<file path="src/rtl/operand_decode_pkg.sv">
// rtl/operand_decode_pkg.sv - shared processor constants and instruction classifier
// Opcode fields, the register-31 select and the bubble word used by the decode stage.
package operand_decode_pkg;

  localparam logic [10:0] OP_LDUR  = 11'h7C2;
  localparam logic [10:0] OP_STUR  = 11'h7C0;
  localparam logic [7:0]  OP_CBZ   = 8'hB4;
  localparam logic [5:0]  OP_B     = 6'h05;
  localparam logic [31:0] SEL_ZERO = 32'h8000_0000;
  localparam logic [31:0] BUBBLE   = 32'hFFFF_FFFF;

  typedef enum logic [2:0] {
    K_ALU,
    K_LDUR,
    K_STUR,
    K_CBZ,
    K_B
  } instr_kind_e;

  // Anything not recognised is a register-writing ALU op, including the bubble.
  function automatic instr_kind_e classify(input logic [31:0] w);
    instr_kind_e k;
    if (w[31:21] == OP_LDUR)      k = K_LDUR;
    else if (w[31:21] == OP_STUR) k = K_STUR;
    else if (w[31:24] == OP_CBZ)  k = K_CBZ;
    else if (w[31:26] == OP_B)    k = K_B;
    else                          k = K_ALU;
    return k;
  endfunction

endpackage

</file>
<file path="src/rtl/operand_decode_if.sv">
// rtl/operand_decode_if.sv - fetch/decode bus between fetch, decode and register file
// Master is the fetch side driving ibus; slave is the decode stage.
interface operand_decode_if;

  logic [31:0] ibus;
  logic        ivalid;
  logic        flush;
  logic        stall;
  logic [31:0] Aselect;
  logic [31:0] Bselect;
  logic [31:0] Dselect;

  modport master (
    output ibus, ivalid, flush,
    input  stall, Aselect, Bselect, Dselect
  );

  modport slave (
    input  ibus, ivalid, flush,
    output stall, Aselect, Bselect, Dselect
  );

endinterface

</file>
<file path="src/rtl/operand_decode_dec5to32.sv">
// rtl/operand_decode_dec5to32.sv - 5-bit register index to 32-bit one-hot select
module dec5to32 (
  input  logic [4:0]  idx,
  output logic [31:0] onehot
);

  assign onehot = 32'h1 << idx;

endmodule

</file>
<file path="src/rtl/operand_decode.sv">
// rtl/operand_decode.sv - ID-stage operand decode with load-use stall and destination pipe
// Holds the ID instruction and carries one-hot destinations through EX, MEM and WB.
module operand_decode
  import operand_decode_pkg::*;
(
  input  logic             clk,
  input  logic             nreset,
  operand_decode_if.slave  bus
);

  logic [31:0] id_q, id_d;
  logic [31:0] ex_dst_q, ex_dst_d;
  logic [31:0] mem_dst_q, mem_dst_d;
  logic [31:0] wb_dst_q, wb_dst_d;
  logic        ex_load_q, ex_load_d;

  instr_kind_e kind;
  logic [4:0]  b_idx;
  logic [31:0] rn_sel, b_sel, rd_sel;
  logic [31:0] a_out, b_out, id_dst;
  logic        hazard;

  assign kind  = classify(id_q);
  // Stores and CBZ read their data register through the Rt field on port B.
  assign b_idx = (kind == K_STUR || kind == K_CBZ) ? id_q[4:0] : id_q[20:16];

  dec5to32 u_dec_rn (.idx(id_q[9:5]), .onehot(rn_sel));
  dec5to32 u_dec_rb (.idx(b_idx),     .onehot(b_sel));
  dec5to32 u_dec_rd (.idx(id_q[4:0]), .onehot(rd_sel));

  always_comb begin
    a_out  = rn_sel;
    b_out  = b_sel;
    id_dst = rd_sel;
    unique case (kind)
      K_LDUR: b_out = SEL_ZERO;
      K_STUR: id_dst = SEL_ZERO;
      K_CBZ:  id_dst = SEL_ZERO;
      K_B: begin
        a_out  = SEL_ZERO;
        b_out  = SEL_ZERO;
        id_dst = SEL_ZERO;
      end
      default: ;
    endcase
  end

  // Register 31 reads as zero, so a load targeting it never creates a dependency.
  always_comb begin
    hazard = ex_load_q && (ex_dst_q != SEL_ZERO) &&
             (((ex_dst_q & a_out) != '0) || ((ex_dst_q & b_out) != '0));
  end

  assign bus.stall   = hazard && !bus.flush;
  assign bus.Aselect = a_out;
  assign bus.Bselect = b_out;
  assign bus.Dselect = wb_dst_q;

  always_comb begin
    id_d      = id_q;
    ex_dst_d  = ex_dst_q;
    ex_load_d = ex_load_q;
    mem_dst_d = ex_dst_q;
    wb_dst_d  = mem_dst_q;
    if (bus.flush) begin
      id_d      = BUBBLE;
      ex_dst_d  = SEL_ZERO;
      ex_load_d = 1'b0;
    end else if (hazard) begin
      ex_dst_d  = SEL_ZERO;
      ex_load_d = 1'b0;
    end else begin
      id_d      = bus.ivalid ? bus.ibus : BUBBLE;
      ex_dst_d  = id_dst;
      ex_load_d = (kind == K_LDUR);
    end
  end

  always_ff @(posedge clk) begin
    if (!nreset) begin
      id_q      <= BUBBLE;
      ex_dst_q  <= SEL_ZERO;
      ex_load_q <= 1'b0;
      mem_dst_q <= SEL_ZERO;
      wb_dst_q  <= SEL_ZERO;
    end else begin
      id_q      <= id_d;
      ex_dst_q  <= ex_dst_d;
      ex_load_q <= ex_load_d;
      mem_dst_q <= mem_dst_d;
      wb_dst_q  <= wb_dst_d;
    end
  end

endmodule

</file>
<file path="src/flat_wrapper.sv">
// flat-port wrapper written by rule: the top's interface ports become plain ports
module operand_decode_flat import operand_decode_pkg::*;
  (clk, nreset, bus_ibus, bus_ivalid, bus_flush, bus_stall, bus_Aselect, bus_Bselect, bus_Dselect);
  operand_decode_if bus_i ();
  input  logic clk;
  input  logic nreset;
  input wire logic [$bits(bus_i.ibus)-1:0] bus_ibus;
  input wire logic [$bits(bus_i.ivalid)-1:0] bus_ivalid;
  input wire logic [$bits(bus_i.flush)-1:0] bus_flush;
  output wire logic [$bits(bus_i.stall)-1:0] bus_stall;
  output wire logic [$bits(bus_i.Aselect)-1:0] bus_Aselect;
  output wire logic [$bits(bus_i.Bselect)-1:0] bus_Bselect;
  output wire logic [$bits(bus_i.Dselect)-1:0] bus_Dselect;
  assign bus_i.ibus = bus_ibus;
  assign bus_i.ivalid = bus_ivalid;
  assign bus_i.flush = bus_flush;
  assign bus_stall = bus_i.stall;
  assign bus_Aselect = bus_i.Aselect;
  assign bus_Bselect = bus_i.Bselect;
  assign bus_Dselect = bus_i.Dselect;
  operand_decode u_core (.clk(clk), .nreset(nreset), .bus(bus_i));
endmodule
</file>
<file path="config.mk">
export PLATFORM = asap7
export DESIGN_NAME = operand_decode_flat
export DESIGN_NICKNAME = d
export VERILOG_FILES = /design/src/rtl/operand_decode_pkg.sv /design/src/rtl/operand_decode_if.sv /design/src/rtl/operand_decode_dec5to32.sv /design/src/rtl/operand_decode.sv /design/src/flat_wrapper.sv
export SDC_FILE = /design/constraint.sdc
export NUM_CORES = 1
export LEC_CHECK = 0
export ABC_AREA = 1
export BUFFER_PORTS_ARGS = -buffer_cell BUFx2_ASAP7_75t_R
export CORE_AREA = 1 1 19.3 10.4
export CORNER = BC
export CTS_CLUSTER_DIAMETER = 20
export DETAILED_ROUTE_END_ITERATION = 8
export DIE_AREA = 0 0 20.3 11.4
export PLACE_DENSITY_LB_ADDON = 0.1
export SYNTH_ARGS = -nofsm -noshare
export SYNTH_HDL_FRONTEND = slang
export SYNTH_SLANG_ARGS = --single-unit
</file>
<file path="constraint.sdc">
# times in ps, capacitances in fF
create_clock -name clk -period 720 [get_ports clk]
set_clock_uncertainty 10 [all_clocks]
set_input_delay 72 -clock clk [delete_from_list [all_inputs] [get_ports clk]]
set_output_delay 72 -clock clk [all_outputs]
set_load 5 [all_outputs]
</file>
==> impl_metrics.tcl, run 1 <==
set metrics [dict create \
    post-cts-setup-buffer-count 0 \
    htree_levels 4 \
    synth-main-ff-cell "DFFHQNx1_ASAP7_75t_R" \
    async_reset_ff_share_pct 0 \
    postCtsHoldBufs 0 \
    place.detailed.instances 910 \
    clk_transition_reported_paths_ps 14 \
    place_ws_ps 204 \
    globalplace.congestion 0.599 \
    clockBufferDepth 2 \
    finalNonFillerCells 942 \
    cellPowerDensity_nw_per_um2 5730 \
    grt_max_degree 54 \
    pin_count 133 \
    drt_drc 0 \
    synthToLayoutAreaGrowth_pct 14.6 \
    clock_sinks 123 \
    final_cell_area_um2 113 \
    crit_family "simple AND/OR/NAND/NOR gates" \
    critical_path_class "reg -> out" \
    initial_core_util_pct 58.8 \
    wirelength_um 2160 \
    status "finished clean" \
    finalCritPeriodShare_pct 81.0 \
    critical_path_cell_by_cell "INVx2, NAND2x1, NOR2x1, NAND2x2, NAND2x2, NAND2x1, OAI21x1, AND2x2, INVx3, NOR2x2, AND2x2, NOR2x1, NAND2x1, NOR2x1, NAND2x1, OAI21x1, BUFx3, NOR2x1, BUFx2" \
    final_hold_viol_count 0 \
    post_route_cells_drive_above_1_share_pct 26.7 \
    grt_pass1_wl_um 3300 \
    worst_slew_pin_slew_ps 243 \
    io_buffer_count 126 \
    dpl-instance-area_um2 106 \
    netlist_cell_types 28 \
    postCtsResizedCells 0 \
    finalNetCount 897 \
    netlist_top_cells_count "NOR2x1_ASAP7_75t_R, DFFHQNx1_ASAP7_75t_R, INVx1_ASAP7_75t_R" \
    via_per_inst 7.14 \
    final.hold.worst_slack_ps 8.10 \
    via_count 6729 \
    synthCells 748 \
    synth_area_leaders "DFFHQNx1_ASAP7_75t_R, NOR2x1_ASAP7_75t_R, NAND3x1_ASAP7_75t_R" \
    post-synth-top-area-cell "DFFHQNx1_ASAP7_75t_R" \
    tritoncts "built" \
    cp.buffers_inverters 4 \
    unrepaired_setup_endpoints_after_global_routing "no" \
    critical_path.startpoint_type "flip-flop" \
    globalRouteTotalUtil_pct 11.4 \
    dieWidth_um 20.3 \
    design.core.area_um2 168 \
    cp_data_required_time_ps 638 \
    postSynthNetCount 784 \
    cts.root.buffer_cell "BUFx4_ASAP7_75t_R" \
    synth.ff_latch_count 123 \
    period_minus_slack_ps 583 \
    slew_headroom_pct 23.9 \
    ys_seq_area_share_pct 36.4 \
    ys.warnings.count 1 \
    min_path_type "in -> reg" \
    average_routed_wire_per_standard_cell_um 2.29 \
    insertion_delay_ps 63 \
    critPathCaptureType "output pin" \
    std_cell_rows 34 \
    syn-cell-area_um2 98.5 \
    drv.max_cap_violation_count 0 \
    cpMaxStageDelayCell "DFFHQNx1_ASAP7_75t_R" \
    worst-r2r-setup-slack_ps 192 \
    maxClockFrequency_mhz 1710 \
    leakage_nw 68.3 \
    numCtsBuffers 17 \
    floorplan.die_area_um2 231 \
    diodes 0 \
    dp_hpwl_um 1690 \
    synth_top_area_share_pct 36.4 \
    final.setup.tns_ps 0 \
    final-max-slew-violation-count 0 \
    drt_pre_antenna_iters 3 \
    final-setup-viol-count 0 \
    ir_worst_vdd_mv 1.97 \
    worst_path_maximum_fanout 35 \
    grt-ovfl-total 0 \
    drt.antenna.violating_nets 0 \
    synthMostInstantiatedCell "NOR2x1_ASAP7_75t_R" \
    synth_area_per_cell_um2 0.132 \
    worstPathArrival_ps 501 \
    drt_iter0_markers 166 \
    final_core_util_pct 67.3 \
    critical_path.max_stage_delay_ps 52 \
    fp.dieH_um 11.4 \
    grt_pass1_vias 6123 \
    design_power_total_mw 0.647 \
    final.setup.worst_slack_ps 137 \
]
sequential cells by signal, indices dropped and copies added, names as in the netlist:
name	cells
u_core.id_q	26
u_core.mem_dst_q	32
u_core.bus.Dselect	32
u_core.ex_load_q	1
u_core.ex_dst_q	32
cell usage in the layout, fill, tap and decap left out, types with 9 or more instances in the layout:
cell,n
AND2x2_ASAP7_75t_R,29
AND3x1_ASAP7_75t_R,45
AND4x1_ASAP7_75t_R,9
BUFx10_ASAP7_75t_R,16
BUFx2_ASAP7_75t_R,127
DFFHQNx1_ASAP7_75t_R,123
INVx1_ASAP7_75t_R,96
NAND2x1_ASAP7_75t_R,76
NAND3x1_ASAP7_75t_R,55
NOR2x1_ASAP7_75t_R,127
NOR3x1_ASAP7_75t_R,32
NOR3x2_ASAP7_75t_R,12
OAI21x1_ASAP7_75t_R,39
OR4x1_ASAP7_75t_R,23
final cells by class:
type                    instances  area, um2
multi-input cells             482       54.1
flip-flops and latches        123       35.9
inverters                     104       4.68
clock inverters                 7      0.919
repair buffers                133       9.86
well taps                      68       1.98
fillers                       874       54.7
clock buffers                  25       5.45
routing by layer:
metal	wire length (um)	up-vias	GRT usage (%)
M7	0	-	0
M4	313	92	5.99
M2	898	3530	28.8
M5	62	0	2.68
M1	-	2605	-
M3	886	502	18.8
M6	0	0	0
power breakdown:
group	internal (mW)	leakage, nW	switching, mW
Sequential	0.260	19.2	0.00332
Clock	0.221	5.82	0.121
Combinational	0.0127	43.2	0.0287
Total	0.493	68.3	0.153
final timing paths:
kind | from | end | cells after the start
worst max-delay path | u_core.id_q[29] | bus_stall | 19
worst min-delay path | nreset | u_core.mem_dst_q[31] | 2
worst max register to register | u_core.id_q[29] | u_core.id_q[4] | 20
worst min register to register | u_core.mem_dst_q[30] | u_core.bus.Dselect[30] | 1
cells by family after synthesis:
family	Yosys count	synth area share (%)
AND/OR/NAND/NOR	434	49.0
buffers and inverters	143	8.66
AO/OA/AOI/OAI	48	5.89
flip-flops	123	36.4
(Power assumes the default switching activity.)
==> run 2: changes to the inputs <==
ABC_AREA = 0   (was 1)
CORE_AREA = 1 1 19 10.3   (was 1 1 19.3 10.4)
DIE_AREA = 0 0 20 11.3   (was 0 0 20.3 11.4)
clock period = 557 ps   (was 720 ps; I/O delays follow)
==> impl_metrics.tcl, run 2 <==
set metrics [dict create \
    cp_data_required_time_ps 491 \
    layout_common_cells "BUFx2_ASAP7_75t_R, DFFHQNx1_ASAP7_75t_R, INVx1_ASAP7_75t_R" \
    final-max-slew-violation-count 0 \
    critical_path.startpoint_type "flip-flop" \
    initial_core_util_pct 55.1 \
    drv.max_cap_violation_count 0 \
    globalRouteTotalUtil_pct 11.9 \
    slew_headroom_pct 44.7 \
    numCtsBuffers 17 \
    place.detailed.instances 906 \
    synth_area_leaders "DFFHQNx1_ASAP7_75t_R, AND2x2_ASAP7_75t_R, INVx1_ASAP7_75t_R" \
    min_path_type "reg -> reg" \
    io_buffer_count 126 \
    wl_m4_um 375 \
    netlist_top_cells_count "DFFHQNx1_ASAP7_75t_R, INVx1_ASAP7_75t_R, AND2x2_ASAP7_75t_R" \
    std_cell_rows 34 \
    clock_sinks 123 \
    worst_slew_pin_slew_ps 177 \
    finalCritPeriodShare_pct 95.2 \
    design.core.area_um2 165 \
    ys_seq_area_share_pct 39.6 \
    clk_transition_reported_paths_ps 13 \
    postCtsResizedCells 0 \
    final_hold_viol_count 0 \
    htree_levels 4 \
    synthToLayoutAreaGrowth_pct 16.6 \
    unrepaired_setup_endpoints_after_global_routing "no" \
    final_cell_area_um2 106 \
    grt_max_degree 67 \
    finalNetCount 893 \
    postCtsHoldBufs 0 \
    tritoncts "built" \
    dp_hpwl_um 1640 \
    period_minus_slack_ps 530 \
    clockBufferDepth 2 \
    drt.antenna.violating_nets 0 \
    sequential_cell_area_um2 35.9 \
    wirelength_um 2210 \
    critical_path_class "reg -> out" \
    cellPowerDensity_nw_per_um2 7950 \
    insertion_delay_ps 63 \
    synthCells 764 \
    drt_pre_antenna_iters 4 \
    via_per_inst 7.82 \
    dieWidth_um 20 \
    worstPathArrival_ps 465 \
    grt-ovfl-total 0 \
    final.setup.tns_ps 0 \
    grt_pass1_wl_um 3380 \
    fp.dieH_um 11.3 \
    async_reset_ff_share_pct 0 \
    status "finished clean" \
    floorplan.die_area_um2 226 \
    postSynthNetCount 800 \
    post_route_cells_drive_above_1_share_pct 36.0 \
    synth_top_area_share_pct 39.6 \
    drt-m2-wl_um 855 \
    ys.warnings.count 1 \
    synth_area_per_cell_um2 0.119 \
    worst_path_maximum_fanout 24 \
    maxClockFrequency_mhz 1890 \
    final-setup-viol-count 0 \
    via_count 7339 \
    netlist_cell_types 34 \
    post-synth-top-area-cell "DFFHQNx1_ASAP7_75t_R" \
    number_of_inserted_filler_cells_in_the_final_layout 843 \
    finalNonFillerCells 938 \
    leading_cell_type_in_the_layout_fill_and_taps_excluded "BUFx2_ASAP7_75t_R" \
    dpl-instance-area_um2 98.0 \
    leakage_nw 71.2 \
    diodes 0 \
    pin_count 133 \
    synth.ff_latch_count 123 \
    globalplace.congestion 0.667 \
    ir_worst_vdd_mv 3.98 \
    syn-cell-area_um2 90.7 \
    synth-main-ff-cell "DFFHQNx1_ASAP7_75t_R" \
    drt_drc 0 \
    post-cts-setup-buffer-count 0 \
    synthMostInstantiatedCell "DFFHQNx1_ASAP7_75t_R" \
    route.m3.wl_um 912 \
    cts.root.buffer_cell "BUFx4_ASAP7_75t_R" \
    drt_iter0_markers 281 \
    critPathCaptureType "output pin" \
    average_routed_wire_per_standard_cell_um 2.36 \
    multiInputGateArea_um2 45.5 \
    grt_pass1_vias 6462 \
]
## run 2: through the flow
step / total power [mW] / hold slack, ps / setup slack, ps / util (%)
2_1_floorplan: 0.392 / 20.4 / 147 / -
3_3_place_gp: 0.399 / 21.2 / 96.1 / 59.6
3_5_place_dp: 0.400 / 21.3 / 90.6 / 59.6
4_1_cts: 0.840 / 18.4 / 30.0 / 64.2
5_1_grt: 0.854 / 18.7 / 15.5 / 64.2
6_report: 0.840 / 17.7 / 26.6 / 64.2
## run 2: power breakdown
group | leakage (nW) | switching, mW | total [mW] | internal [mW]
clock | 5.91 | 0.187 | 0.451 | 0.264
sequential | 19.2 | 0.00551 | 0.341 | 0.336
combinational | 46.1 | 0.0297 | 0.0484 | 0.0187
total | 71.2 | 0.222 | 0.840 | 0.618
## run 2: area by class of cell
cell class | instances | share of cell area, %
repair buffers | 130 | 9.02
clock inverters | 12 | 2.86
multi-input cells | 467 | 43.0
well taps | 68 | 1.88
flip-flops and latches | 123 | 33.9
clock buffers | 20 | 4.43
inverters | 118 | 4.88
## run 2: final timing paths
| kind | from | end | slack, ps | cells after the start |
|---|---|---|---|---|
| setup reg to reg | u_core.id_q[30] | u_core.ex_dst_q[1] | 84 | 11 |
| hold reg to reg | u_core.mem_dst_q[31] | u_core.bus.Dselect[31] | 18 | 1 |
| setup / recovery | u_core.id_q[30] | bus_stall | 27 | 10 |
| hold / removal | u_core.mem_dst_q[31] | u_core.bus.Dselect[31] | 18 | 1 |
## run 2: worst max-delay path, cell delays in order (launching register included)
cell and delay (ps):
DFFHQNx1_ASAP7_75t_R 53, AND2x2_ASAP7_75t_R 22, AND5x1_ASAP7_75t_R 76, NOR2x1_ASAP7_75t_R 34, OA31x2_ASAP7_75t_R 41, AND3x1_ASAP7_75t_R 20
AO32x1_ASAP7_75t_R 22, OR5x1_ASAP7_75t_R 34, OR4x1_ASAP7_75t_R 50, AND3x1_ASAP7_75t_R 22, BUFx2_ASAP7_75t_R 20
## run 2: per-layer routing
layer	GRT usage (%)	part of all wire [%]
M2	29.3	39
M3	20.1	41
M4	6.16	17
M5	2.68	2.9
M6	0	0.045
M7	0	0
## run 2: logic make-up after synthesis
| group | share of synthesized area, % |
|---|---|
| AO/OA/AOI/OAI | 13.4 |
| AND/OR/NAND/NOR | 36.8 |
| buffers and inverters | 10.3 |
| flip-flops | 39.6 |
